<file path="src/rtl/alu_muldiv_seq.sv">
// Multi-cycle 8x8 unsigned multiply / 8/8 unsigned divide sequencer driving a shared 8-bit ALU.
// Optional macro ALU_SEQ_BYPASS_EN lets the CPU datapath drive the ALU through ext_* outside EXEC.
module alu_muldiv_seq #(
  parameter int unsigned WIDTH = 8,
  parameter int unsigned STEPS = 8
) (
  input  logic             clk,
  input  logic             reset,
  input  logic             start,
  input  logic             op,
  input  logic [WIDTH-1:0] opa,
  input  logic [WIDTH-1:0] opb,
  output logic             busy,
  output logic             done,
  output logic             dz_err,
  output logic [WIDTH-1:0] result_hi,
  output logic [WIDTH-1:0] result_lo,
  output logic [WIDTH-1:0] alu_a,
  output logic [WIDTH-1:0] alu_b,
  output logic             alu_s0,
  output logic             alu_s1,
  output logic             alu_s2,
  output logic             alu_s3,
  output logic             alu_s4,
  input  logic [WIDTH-1:0] alu_z,
  input  logic             alu_carry
`ifdef ALU_SEQ_BYPASS_EN
  ,
  input  logic [7:0]       ext_a,
  input  logic [7:0]       ext_b,
  input  logic [4:0]       ext_s
`endif
);

  if (WIDTH != 8 || STEPS != WIDTH) begin : gen_param_check
    $error("alu_muldiv_seq supports only WIDTH = STEPS = 8");
  end

  localparam int unsigned CntW = $clog2(STEPS);
  localparam logic [CntW-1:0] LastStep = CntW'(STEPS - 1);

  typedef enum logic [1:0] {
    StIdle,
    StExec,
    StDone
  } state_e;

  state_e state_q, state_d;

  logic             op_q, op_d;
  // p: product high / remainder; l: multiplier / quotient; m: multiplicand / divisor
  logic [WIDTH-1:0] p_q, p_d;
  logic [WIDTH-1:0] l_q, l_d;
  logic [WIDTH-1:0] m_q, m_d;
  logic [CntW-1:0]  cnt_q, cnt_d;
  logic             dz_q, dz_d;
  logic [WIDTH-1:0] hi_q, hi_d;
  logic [WIDTH-1:0] lo_q, lo_d;

  logic [WIDTH-1:0] seq_a;
  logic [WIDTH-1:0] seq_b;
  logic [4:0]       seq_s;
  logic             div_t;

  always_comb begin
    state_d = state_q;
    op_d    = op_q;
    p_d     = p_q;
    l_d     = l_q;
    m_d     = m_q;
    cnt_d   = cnt_q;
    dz_d    = dz_q;
    hi_d    = hi_q;
    lo_d    = lo_q;
    seq_a   = '0;
    seq_b   = '0;
    seq_s   = 5'b00000;
    div_t   = 1'b0;

    unique case (state_q)
      StIdle: begin
        if (start) begin
          op_d  = op;
          cnt_d = '0;
          p_d   = '0;
          if (op && (opb == '0)) begin
            state_d = StDone;
            dz_d    = 1'b1;
            lo_d    = '1;
            hi_d    = opa;
          end else begin
            state_d = StExec;
            dz_d    = 1'b0;
            if (op) begin
              l_d = opa;
              m_d = opb;
            end else begin
              l_d = opb;
              m_d = opa;
            end
          end
        end
      end

      StExec: begin
        cnt_d = cnt_q + 1'b1;
        if (!op_q) begin
          // Add M when the multiplier LSB is set, otherwise add zero (s4 forces b to 0).
          seq_a    = p_q;
          seq_b    = m_q;
          seq_s[4] = ~l_q[0];
          p_d      = {alu_carry, alu_z[WIDTH-1:1]};
          l_d      = {alu_z[0], l_q[WIDTH-1:1]};
        end else begin
          div_t    = p_q[WIDTH-1];
          seq_a    = {p_q[WIDTH-2:0], l_q[WIDTH-1]};
          seq_b    = m_q;
          seq_s[3] = 1'b1;
          seq_s[2] = 1'b1;
          // A set bit shifted out of R means the shifted remainder already exceeds D.
          if (div_t || alu_carry) begin
            p_d = alu_z;
            l_d = {l_q[WIDTH-2:0], 1'b1};
          end else begin
            p_d = {p_q[WIDTH-2:0], l_q[WIDTH-1]};
            l_d = {l_q[WIDTH-2:0], 1'b0};
          end
        end
        if (cnt_q == LastStep) begin
          state_d = StDone;
          hi_d    = p_d;
          lo_d    = l_d;
        end
      end

      StDone: begin
        state_d = StIdle;
      end

      default: begin
        state_d = StIdle;
      end
    endcase
  end

  always_ff @(posedge clk) begin
    if (reset) begin
      state_q <= StIdle;
      op_q    <= 1'b0;
      p_q     <= '0;
      l_q     <= '0;
      m_q     <= '0;
      cnt_q   <= '0;
      dz_q    <= 1'b0;
      hi_q    <= '0;
      lo_q    <= '0;
    end else begin
      state_q <= state_d;
      op_q    <= op_d;
      p_q     <= p_d;
      l_q     <= l_d;
      m_q     <= m_d;
      cnt_q   <= cnt_d;
      dz_q    <= dz_d;
      hi_q    <= hi_d;
      lo_q    <= lo_d;
    end
  end

  always_comb begin
    if (state_q == StExec) begin
      alu_a = seq_a;
      alu_b = seq_b;
      {alu_s4, alu_s3, alu_s2, alu_s1, alu_s0} = seq_s;
    end else begin
`ifdef ALU_SEQ_BYPASS_EN
      alu_a = ext_a;
      alu_b = ext_b;
      {alu_s4, alu_s3, alu_s2, alu_s1, alu_s0} = ext_s;
`else
      alu_a = '0;
      alu_b = '0;
      {alu_s4, alu_s3, alu_s2, alu_s1, alu_s0} = 5'b00000;
`endif
    end
  end

  assign busy      = (state_q == StExec);
  assign done      = (state_q == StDone);
  assign dz_err    = dz_q;
  assign result_hi = hi_q;
  assign result_lo = lo_q;

endmodule

</file>
<file path="config.mk">
export PLATFORM = asap7
export DESIGN_NAME = alu_muldiv_seq
export DESIGN_NICKNAME = d
export VERILOG_FILES = /design/src/rtl/alu_muldiv_seq.sv
export SDC_FILE = /design/constraint.sdc
export NUM_CORES = 1
export LEC_CHECK = 0
export BUFFER_PORTS_ARGS = -buffer_cell BUFx3_ASAP7_75t_R
export CORE_AREA = 1 1 9.7 10.8
export CORNER = TC
export CTS_BUF_LIST = BUFx2_ASAP7_75t_R
export DETAILED_ROUTE_END_ITERATION = 8
export DIE_AREA = 0 0 10.7 11.8
export GPL_TIMING_DRIVEN = 0
export PLACE_DENSITY = 0.78
export SYNTH_ARGS = -nofsm -noshare
export SYNTH_HDL_FRONTEND = slang
export SYNTH_SLANG_ARGS = --single-unit
</file>
<file path="constraint.sdc">
# times in ps, capacitances in fF
create_clock -name clk -period 230 [get_ports clk]
set_input_delay 11.5 -clock clk [delete_from_list [all_inputs] [get_ports clk]]
set_output_delay 11.5 -clock clk [all_outputs]
set_load 3 [all_outputs]
</file>
=== Word-level counts from Yosys, hierarchy flattened ===
Index checks and enable logic that the tools add are counted.

* Register bits: 47
* Input bits: 29
* Output and inout bits: 40
* Word-level logic and storage cells: 64

* Reductions and logical operators: 11
* Multiplexer cells: 34
* $add $sub $neg: 1
* Bitwise logic cells: 2
* Equality and inequality tests: 7

{| class="wikitable"
|+ Operator list
! cell !! number
|-
| $mux 8 || 17
|-
| $pmux 8 s2 || 4
|-
| $logic_not 8->1 || 1
|-
| $mux 2 || 4
|-
| $mux 1 || 6
|-
| $ne 2x2->1 const B || 3
|-
| $pmux 3 s2 || 1
|-
| $reduce_and 2->1 || 3
|-
| $reduce_and 3->1 || 2
|-
| $pmux 2 s2 || 1
|-
| $reduce_and 4->1 || 1
|-
| $add 3x1->3 const B || 1
|-
| $eq 3x3->1 const B || 1
|-
| $mux 3 || 1
|-
| $eq 2x1->1 const B || 1
|-
| $eq 2x2->1 const B || 1
|-
| $logic_not 2->1 || 1
|-
| $ne 2x1->1 const B || 1
|-
| $not 1->1 || 2
|-
| $reduce_bool 2->1 || 1
|-
| $logic_and 1x1->1 || 1
|-
| $logic_or 1x1->1 || 1
|}

=== Longest topological paths before layout ===
Gate-level depths: netlist of run 1.

* Word-level depth: 5
* Gate-level depth with buffers: 7
* Depth with buffers taken out: 6

=== Worst setup path before layout of run 1 ===
Ideal clock, no wire load.

* Path type: reg2reg
* Start: register state_q[0]
* End: register cnt_q[2]
* Clock period less this slack: 262.6 ps
* Required time: 208.5 ps
* Slack: -32.6 ps
* Arrival time: 241.1 ps
* Path buffers: 1
* Setup time: 21.5 ps
* Stages on the path, launching flop included: 8
* Cell sequence: DFFHQNx1 INVx1 NAND2x1 INVx1 BUFx2 OAI21x1 AO21x1 AOI21x1

* Cells in the longest elaborated chain, start to end: 3
* Elaborated cells on any way between the ends: 6
* Those cells by class: eq/ne: 2; mux: 1; reduce/logical: 3

{| class="wikitable"
|+ RTL lines
! item !! RTL line !! text
|-
| from (decl) || 48 || <nowiki>state_e state_q, state_d;</nowiki>
|-
| from (signal assigned) || 148 || <nowiki>state_q <= StIdle;</nowiki>
|-
| from (signal assigned) || 158 || <nowiki>state_q <= state_d;</nowiki>
|-
| $eq 2x1->1 / $logic_not 2->1 (equally long branches) || 80 || <nowiki>unique case (state_q)</nowiki>
|-
| $reduce_bool 2->1 (no line) / $ne 2x2->1 (equally long branches) || n/a ||
|-
| $reduce_and 2->1 (no line) || n/a ||
|-
| to (signal assigned) || 163 || <nowiki>cnt_q <= cnt_d;</nowiki>
|-
| to (decl) || 55 || <nowiki>logic [CntW-1:0] cnt_q, cnt_d;</nowiki>
|}

Several ways; a longest one is shown, not always the timed one.
A chain may end at the register's enable or synchronous reset.

=== Final worst setup path of run 1 ===
* Start: register state_q[0]
* End: output port alu_a[3]

* Cells in the longest elaborated chain, start to end: 2

{| class="wikitable"
|+ RTL lines
! item !! RTL line !! text
|-
| $eq 2x1->1 || 80, 171 ||
|-
| $mux 8 || 171 || <nowiki>if (state_q == StExec) begin</nowiki>
|-
| to (decl) || 18 || <nowiki>output logic [WIDTH-1:0] alu_a,</nowiki>
|}

Every way passes these cells.

==> results of run 1 <==
-- flip-flops by register name, summed over array words and instances, names as in the netlist --
name	count
result_lo	8
dz_err	1
op_q	1
result_hi	8
cnt_q	3
l_q	8
m_q	8
p_q	8
state_q	2
-- final timing paths --
check                 endpoint  slack, ps  cells past startpoint
setup reg to reg  result_hi[6]        -37                     10
hold reg to reg       cnt_q[2]         71                      2
hold / removal          m_q[2]          3                      3
setup / recovery      alu_a[3]        -39                      6
-- layout by cell type, fill, tap and decap left out, drive strengths merged, types with 2 or more instances in the layout --
master	netlist	final
AND2	23	23
BUF	28	149
OAI21	3	3
AOI21	10	10
TIELO	1	2
AND3	2	2
OA21	12	12
AO21	33	33
DFFHQN	47	47
OR2	16	16
INV	46	47
OR3	11	11
OAI22	7	7
OR4	3	3
NOR2	22	22
NAND2	44	44
OA211	49	49
-- synthesized netlist by cell type --
cell / n
OA211x2: 49
DFFHQNx1: 47
INVx1: 45
NAND2x1: 44
AO21x1: 33
AND2x2: 23
BUFx2: 22
NOR2x1: 22
OR2x2: 16
OA21x2: 12
OR3x1: 11
AOI21x1: 10
OAI22x1: 7
BUFx3: 4
OAI21x1: 3
OR4x1: 3
AND3x1: 2
BUFx6f: 2
AO221x1: 1
INVx2: 1
NAND3x1: 1
OA22x2: 1
TIELOx1: 1
-- layer usage --
metal | GRT usage, % | vias up
M1 | - | 1441
M2 | 22.7 | 1938
M3 | 21.7 | 242
M4 | 2.74 | 44
M5 | 2.96 | 0
M6 | 0 | 0
M7 | 0 | -
-- stage by stage --
stage | hold WS, ps | util [%] | setup TNS, ps | std cells | worst slack [ps]
5_1_grt | 0.341 | 71.7 | -1666 | 555 | -49.5
6_report | 2.63 | 71.7 | -1180 | 555 | -39.3
3_5_place_dp | 36.0 | 59.4 | -829 | 497 | -26.6
2_1_floorplan | 33.1 | - | -41.7 | 361 | -3.56
3_3_place_gp | 35.6 | 59.4 | -740 | 497 | -24.9
4_1_cts | 0.564 | 68.6 | -799 | 540 | -37.9
-- where the power goes --
group	switching, mW	internal (mW)
clock network	0.0771	0.0285
registers	0.0124	0.255
logic	0.0975	0.123
-- worst reg2reg max path, delay by kind of cell, from the launching register on --
kind | cells | stage delay, ps
buffers and inverters | 6 | 117
flip-flops | 1 | 66
AO/OA/AOI/OAI | 3 | 59
AND/OR/NAND/NOR | 1 | 15
-- timing repair --
action	4_1_cts	5_1_grt
resized for setup	90	28
endpoints found under the hold margin	7	6
cloned	5	2
setup buffers	26	13
pin swaps	14	21
hold buffers	6	5
endpoints found under the setup margin	64	56
-- cell families (layout without fill, tap and decap cells) --
kind of cell / count (synthesis) / after routing
simple gates: 122 / 122
flops: 47 / 47
compound gates: 116 / 116
buf+inv: 74 / 196
other cells: 1 / 2
-- layout make-up --
type                       count  area, um2  share of cell area, %
clock buffer                   6      0.437                  0.726
sequential                    47       13.7                   22.8
multi-input combinational    238       25.0                   41.6
timing repair buffer         117       12.6                   21.0
clock inverter                 1     0.0729                  0.121
inverter                      46       2.19                   3.63
tie                            2     0.0875                  0.145
tap                           72       2.10                   3.49
buffer                        26       3.97                   6.58
==> results.json, run 1 <==
{
  "status": "finished, violations left",
  "violations": "setup timing",
  "path_max_fanout": 5,
  "power_density_mw_per_mm2": 9860,
  "core_area_um2": 84.0,
  "num_rows": 36,
  "clk_latency_ps": 57,
  "grt_pass1_wl_um": 1650,
  "wl_m3_um": 546,
  "crit_buf_inv": 4,
  "cts_tree": "done",
  "dieArea_um2": 126,
  "finalCritPeriodShare_pct": 117,
  "detail_route.wl_per_cell_um": 1.94,
  "synth_top_area_share_pct": 33.1,
  "fin_ws_ps": -39.3,
  "ir_worst_vdd_uv": 3830,
  "root_buffer": "BUFx2",
  "max_slew_margin_pct": 80.2,
  "numCtsBuffers": 5,
  "synth-seq-area-share_pct": 33.1,
  "grt_max_degree": 14,
  "area_growth_pct": 45.3,
  "startpoint": "state_q[0]",
  "wl_m2_um": 381,
  "cpMostUsedCell": "BUFx6f",
  "fin_area_um2": 60.2,
  "start_util_pct": 49.4,
  "fmax_mhz": 3710,
  "groute.usage.overall_pct": 10.3,
  "gr-total-overflow": 0,
  "hpwl_um": 742,
  "ant_nets": 0,
  "syn_area_per_cell_um2": 0.115,
  "clock_skew_ps": 5.52,
  "dr.pass1.iters": 4,
  "fillers": 416,
  "crit_chain": "INVx2 -> NAND2x2 -> INVx3 -> BUFx6f -> OA211x2 -> BUFx6f",
  "clkTransAtPathRegs_ps": 43,
  "io-pin-count": 69,
  "cts_buffer_depth": 2,
  "slowest_delay_ps": 67,
  "syn_inst": 360,
  "setup_violations": 57,
  "diodes": 0,
  "r2r-start": "state_q[0]",
  "critPathArrivalTime_ps": 258,
  "cp-end-kind": "output pin",
  "die_w_um": 10.7,
  "period_needed_ps": 269,
  "synth_fa_ha_area_share_pct": 0,
  "yosysWarningCount": 1,
  "synth-simple-area-share_pct": 26.0,
  "crit_type": "register to output pin",
  "crit_required_ps": 219,
  "synth_comb_area_leader": "compound AO/OA/AOI/OAI gates",
  "hold_path.class": "input pin to register",
  "synth_xor_area_share_pct": 0,
  "drive_above_1_share_pct": 58.6,
  "rsz0062_at_grt": "true",
  "critPathLaunchType": "register",
  "drtIter0Drc": 78,
  "netlist_top_cells_area": "DFFHQNx1, OA211x2, NAND2x1, AO21x1, AND2x2",
  "slew_viol_final": 0,
  "wl_m4_um": 109,
  "via_count": 3665,
  "cts_sinks": 47,
  "hp-start": "opa[2]",
  "finalNetCount": 512,
  "worst_pin_slew_ps": 63.3,
  "portBuffers": 64,
  "via_per_inst": 6.60,
  "placed_cell_area_um2": 49.9,
  "first_global_vias": 3400,
  "syn_area_um2": 41.5,
  "synth_compound_area_share_pct": 30.5,
  "top_layer": "M5",
  "die_y_um": 11.8,
  "p_leak_nw": 67.6,
  "synth.distinct_cells": 23,
  "finalWirelength_um": 1080,
  "cap_violations": 0,
  "critPathTopFamily": "buffers and inverters",
  "cts_htree_levels": 2,
  "finalHoldViolCount": 0,
  "yosysTopAreaCell": "DFFHQNx1",
  "drc": 0,
  "p_total_mw": 0.594,
  "ys_seq_elements": 47,
  "gp_congestion": 0.553,
  "slowest_stage": "DFFHQNx1"
}
No activity file was read; power rests on OpenSTA's default activity.
==> run 2, diff against run 1 <==
--- a/config.mk
+++ b/config.mk
@@ -6,13 +6,13 @@
 export NUM_CORES = 1
 export LEC_CHECK = 0
 export BUFFER_PORTS_ARGS = -buffer_cell BUFx3_ASAP7_75t_R
-export CORE_AREA = 1 1 9.7 10.8
+export CORE_AREA = 1 1 10.2 10.4
 export CORNER = TC
 export CTS_BUF_LIST = BUFx2_ASAP7_75t_R
 export DETAILED_ROUTE_END_ITERATION = 8
-export DIE_AREA = 0 0 10.7 11.8
+export DIE_AREA = 0 0 11.2 11.4
 export GPL_TIMING_DRIVEN = 0
-export PLACE_DENSITY = 0.78
+export PLACE_DENSITY = 0.77
 export SYNTH_ARGS = -nofsm -noshare
 export SYNTH_HDL_FRONTEND = slang
 export SYNTH_SLANG_ARGS = --single-unit
==> run 2 against run 1 <==
Effect of this change:
- the flow still finishes with violations (setup timing)
- clock-buffer cell count shrank 1
- fmax grew 1.8%
- cell count shrank 1.8%
- critical path depth grew 1
- total power shrank 1.8%
- sequential power is essentially flat
- worst hold slack gained 4.0 ps
- critical endpoint is now alu_a[5]
- largest power group unchanged
==> results.json, run 2 (synthesis gave the netlist of run 1 again) <==
{
  "mostFrequentLayoutCell": "BUFx3",
  "die_y_um": 11.4,
  "setup_violations": 60,
  "ir_worst_vdd_uv": 3290,
  "placed_cell_area_um2": 49.8,
  "cts_sinks": 47,
  "ant_nets": 0,
  "multi_input_area_um2": 24.8,
  "top_layer": "M5",
  "finalNetCount": 505,
  "dr.pass1.iters": 3,
  "fin_ws_ps": -34.5,
  "cap_violations": 0,
  "slowest_stage": "DFFHQNx1",
  "crit_type": "register to output pin",
  "clock_skew_ps": 5.34,
  "critPathTopFamily": "buffers and inverters",
  "groute.usage.overall_pct": 9.90,
  "cts_htree_levels": 2,
  "crit_chain": "BUFx6f -> INVx6 -> BUFx12f -> BUFx12f -> NAND2x1 -> OA211x2 -> BUFx6f",
  "num_rows": 34,
  "clk_latency_ps": 57,
  "gr-total-overflow": 0,
  "dieArea_um2": 128,
  "p_leak_nw": 65.6,
  "fin_area_um2": 58.8,
  "drc": 0,
  "first_global_vias": 3378,
  "hold_path.class": "input pin to register",
  "cts_tree": "done",
  "layout_common_cells": "BUFx3, OA211x2, DFFHQNx1",
  "drive_above_1_share_pct": 57.0,
  "area_growth_pct": 41.9,
  "fillers": 439,
  "root_buffer": "BUFx2",
  "slew_viol_final": 0,
  "hpwl_um": 738,
  "cts_buffer_depth": 2,
  "max_slew_margin_pct": 80.1,
  "detail_route.wl_per_cell_um": 1.90,
  "start_util_pct": 49.5,
  "critPathLaunchType": "register",
  "finalCritPeriodShare_pct": 115,
  "violations": "setup timing",
  "critPathArrivalTime_ps": 253,
  "drtIter0Drc": 92,
  "wl_m3_um": 508,
  "numCtsBuffers": 5,
  "seq_area_um2": 13.7,
  "core_area_um2": 83.8,
  "fin_tns_setup_ps": -863,
  "die_w_um": 11.2,
  "worst_pin_slew_ps": 63.7,
  "grt_max_degree": 15,
  "finalNonFillerCells": 545,
  "crit_required_ps": 219,
  "slowest_delay_ps": 60,
  "path_max_fanout": 5,
  "dp_cells": 493,
  "via_per_inst": 6.59,
  "portBuffers": 64,
  "grt_pass1_wl_um": 1640,
  "clkTransAtPathRegs_ps": 43,
  "diodes": 0,
  "finalHoldViolCount": 0,
  "crit_buf_inv": 5,
  "status": "finished, violations left",
  "gp_congestion": 0.554,
  "finalWirelength_um": 1040,
  "period_needed_ps": 265,
  "wl_m4_um": 110,
  "fmax_mhz": 3780,
  "via_count": 3590,
  "power_density_mw_per_mm2": 9910,
  "rsz0062_at_grt": "true",
  "p_total_mw": 0.583,
  "cp-end-kind": "output pin",
  "io-pin-count": 69,
  "wl_m2_um": 391
}
run 2: layout make-up:
type	instances	share of cell area, %
inverter	46	3.74
clock buffer	5	0.619
tap	68	3.37
clock inverter	3	0.322
tie	2	0.149
buffer	25	6.34
timing repair buffer	111	20.0
multi-input combinational	238	42.1
sequential	47	23.3
run 2: final timing paths:
path / startpoint / to / slack, ps / depth (start not counted)
worst max-delay path: op_q / alu_a[5] / -35 / 7
worst min-delay path: alu_z[4] / p_q[3] / 7 / 5
worst max register to register: state_q[1] / result_lo[7] / -15 / 6
worst min register to register: cnt_q[2] / cnt_q[2] / 71 / 2
run 2: power by group:
group / internal (mW) / switching, mW
Combinational: 0.115 / 0.0930
Sequential: 0.255 / 0.0130
Clock: 0.0265 / 0.0802
run 2: stage by stage:
| stage | hold WS, ps | utilization [%] | setup WS, ps |
|---|---|---|---|
| finish | 6.59 | 70.2 | -34.5 |
| global route | 5.68 | 70.2 | -41.8 |
| CTS | 1.39 | 69.2 | -35.4 |
| detailed placement | 35.9 | 59.4 | -26.0 |
| global placement | 35.7 | 59.4 | -25.1 |
| floorplan | 33.1 | - | -3.56 |
run 2: layer usage:
layer  global-route usage, %  up-vias
M1                         -     1429
M2                      23.0     1897
M3                      20.2      228
M4                      2.67       36
M5                      2.07        0
M6                         0        0
M7                         0        -
run 2: timing repair:
| action | CTS | global route |
|---|---|---|
| endpoints found under the hold margin | 15 | 0 |
| hold buffers | 12 | 0 |
| pin swaps | 25 | 16 |
| gates cloned | 5 | 1 |
| setup buffers | 26 | 5 |
| gates resized for setup | 81 | 21 |
| endpoints found under the setup margin | 62 | 63 |
run 2: worst reg2reg max path, stage by stage, from the launching register on:
cell and delay (ps):
DFFHQNx1 71, BUFx3 32, NAND3x2 18, OA22x2 44, BUFx6f 28, BUFx6f 18, OA211x2 25
==> run 3, diff against run 2 <==
--- a/config.mk
+++ b/config.mk
@@ -6,11 +6,11 @@
 export NUM_CORES = 1
 export LEC_CHECK = 0
 export BUFFER_PORTS_ARGS = -buffer_cell BUFx3_ASAP7_75t_R
-export CORE_AREA = 1 1 10.2 10.4
+export CORE_AREA = 3 3 12.2 12.4
 export CORNER = TC
 export CTS_BUF_LIST = BUFx2_ASAP7_75t_R
 export DETAILED_ROUTE_END_ITERATION = 8
-export DIE_AREA = 0 0 11.2 11.4
+export DIE_AREA = 0 0 15.2 15.4
 export GPL_TIMING_DRIVEN = 0
 export PLACE_DENSITY = 0.77
 export SYNTH_ARGS = -nofsm -noshare
==> run 3 against run 2 <==
Effect of this change:
- the flow still finishes with violations (setup timing)
- sequential cell count unchanged
- combinational power grew 4%
- worst hold slack worse by 3.9 ps
- clock-buffer cell count unchanged
- clock power is essentially flat
- design area up 1.7%
- sequential power about the same
- total power grew 1.5%
- sequential share of layout area fell by 0.39 points
- critical endpoint is now alu_a[6]
- largest power group unchanged
==> results.json, run 3 (synthesis gave the netlist of run 1 again) <==
{
  "detail_route.wl_per_cell_um": 2.28,
  "clk_latency_ps": 58,
  "drive_above_1_share_pct": 58.0,
  "clkTransAtPathRegs_ps": 44,
  "whs_path_depth": 4,
  "first_global_vias": 3388,
  "min_to": "p_q[6]",
  "fin_ws_ps": -37.1,
  "setup_violations": 59,
  "placed_cell_area_um2": 49.7,
  "utilization_pct": 73.6,
  "critPathArrivalTime_ps": 256,
  "period_needed_ps": 267,
  "layout_common_cells": "BUFx3, OA211x2, DFFHQNx1",
  "dp_worst_setup_slack_ps": -25.4,
  "cts_htree_levels": 2,
  "die_y_um": 15.4,
  "diodes": 0,
  "die_w_um": 15.2,
  "finalWirelength_um": 1240,
  "ff2ff_setup_slack_ps": -23,
  "worst_pin_slew_ps": 63.9,
  "hold_path.class": "input pin to register",
  "ff2ff_path_depth": 8,
  "portBuffers": 64,
  "numCtsBuffers": 5,
  "via_count": 3679,
  "cts_sinks": 47,
  "gr-total-overflow": 0,
  "num_rows": 33,
  "slew_viol_final": 0,
  "critPathLaunchType": "register",
  "via_per_inst": 6.75,
  "ir_worst_vdd_uv": 3000,
  "gp_congestion": 0.563,
  "finalHoldViolCount": 0,
  "clock_skew_ps": 5.07,
  "hpwl_um": 884,
  "max_slew_margin_pct": 80.0,
  "dieArea_um2": 234,
  "grt_max_degree": 15,
  "cp-end-kind": "output pin",
  "fmax_mhz": 3740,
  "violations": "setup timing",
  "root_buffer": "BUFx2",
  "r2r_end": "result_hi[7]",
  "crit_type": "register to output pin",
  "core_area_um2": 81.3,
  "start_util_pct": 51.0,
  "drc": 0,
  "r2r-start": "state_q[0]",
  "status": "finished, violations left",
  "hp-start": "start",
  "fillers": 417,
  "ant_nets": 0,
  "fin_area_um2": 59.8,
  "finalNetCount": 507,
  "rsz0062_at_grt": "true",
  "p_leak_nw": 67.9,
  "grt_pass1_wl_um": 1800,
  "power_density_mw_per_mm2": 9890,
  "cap_violations": 0,
  "area_growth_pct": 44.3,
  "path_max_fanout": 4,
  "mostFrequentLayoutCell": "BUFx3",
  "crit_required_ps": 219,
  "io-pin-count": 69,
  "finalCritPeriodShare_pct": 116,
  "cts_buffer_depth": 2,
  "cts_tree": "done",
  "p_total_mw": 0.592,
  "dr.pass1.iters": 4,
  "groute.usage.overall_pct": 5.98,
  "drtIter0Drc": 87
}
==> run 3: final cells by class <==
cell class / count / area, um2 / area share [%]
Buffer: 27 / 3.95 / 6.60
Clock buffer: 5 / 0.365 / 0.609
Clock inverter: 3 / 0.190 / 0.317
Inverter: 46 / 2.23 / 3.73
Multi-Input combinational cell: 238 / 25.0 / 41.8
Sequential cell: 47 / 13.7 / 22.9
Tap cell: 66 / 1.92 / 3.22
Tie cell: 2 / 0.0875 / 0.146
Timing Repair Buffer: 111 / 12.3 / 20.6
==> run 3: stage by stage <==
stage | std cells | hold slack [ps] | TNS, ps
floorplan | 361 | 33.1 | -41.7
global placement | 491 | 35.7 | -707
detailed placement | 491 | 36.1 | -785
CTS | 538 | 0.0505 | -749
global route | 545 | 1.44 | -1327
finish | 545 | 2.68 | -939
==> run 3: worst max path at each step <==
stage | from | endpoint | slack [ps] | cells after the start
2_1_floorplan | state_q[0] | cnt_q[2] | -4 | 6
3_3_place_gp | opb[7] | result_lo[6] | -25 | 8
3_5_place_dp | opb[7] | result_lo[7] | -25 | 8
4_1_cts | op_q | alu_a[5] | -36 | 7
5_1_grt | state_q[0] | alu_a[4] | -45 | 6
6_report | state_q[0] | alu_a[6] | -37 | 6
==> run 3: worst max-delay path, stage by stage, from the launching register on <==
cell and delay (ps):
DFFHQNx1 67, INVx2 15, NAND2x2 21, INVx4 16, BUFx6f 22, OA211x2 36
BUFx6f 20
==> run 3: routing by layer <==
layer  part of all wire [%]  wire [um]  vias up  global-route usage (%)
M1                        -          -     1432                       -
M4                       15        184       48                    3.63
M2                       35        433     1934                    12.5
M7                        0          0        -                       0
M5                      4.2         52        0                    1.89
M6                        0          0        0                       0
M3                       46        571      265                    11.3
==> run 3: where the power goes <==
part           leakage (nW)  total [mW]  switching, mW  internal, mW
Clock                 0.520       0.107         0.0809        0.0265
Combinational          56.9       0.216         0.0963         0.120
Sequential             10.5       0.268         0.0130         0.255
==> run 3: repair_timing <==
action / in CTS / in global routing
resized for setup: 79 / 38
setup buffers: 26 / 4
hold buffers: 10 / 2
hold endpoints to repair: 15 / 2
pin swaps: 34 / 21
setup endpoints to repair: 61 / 64
gates cloned: 4 / 2
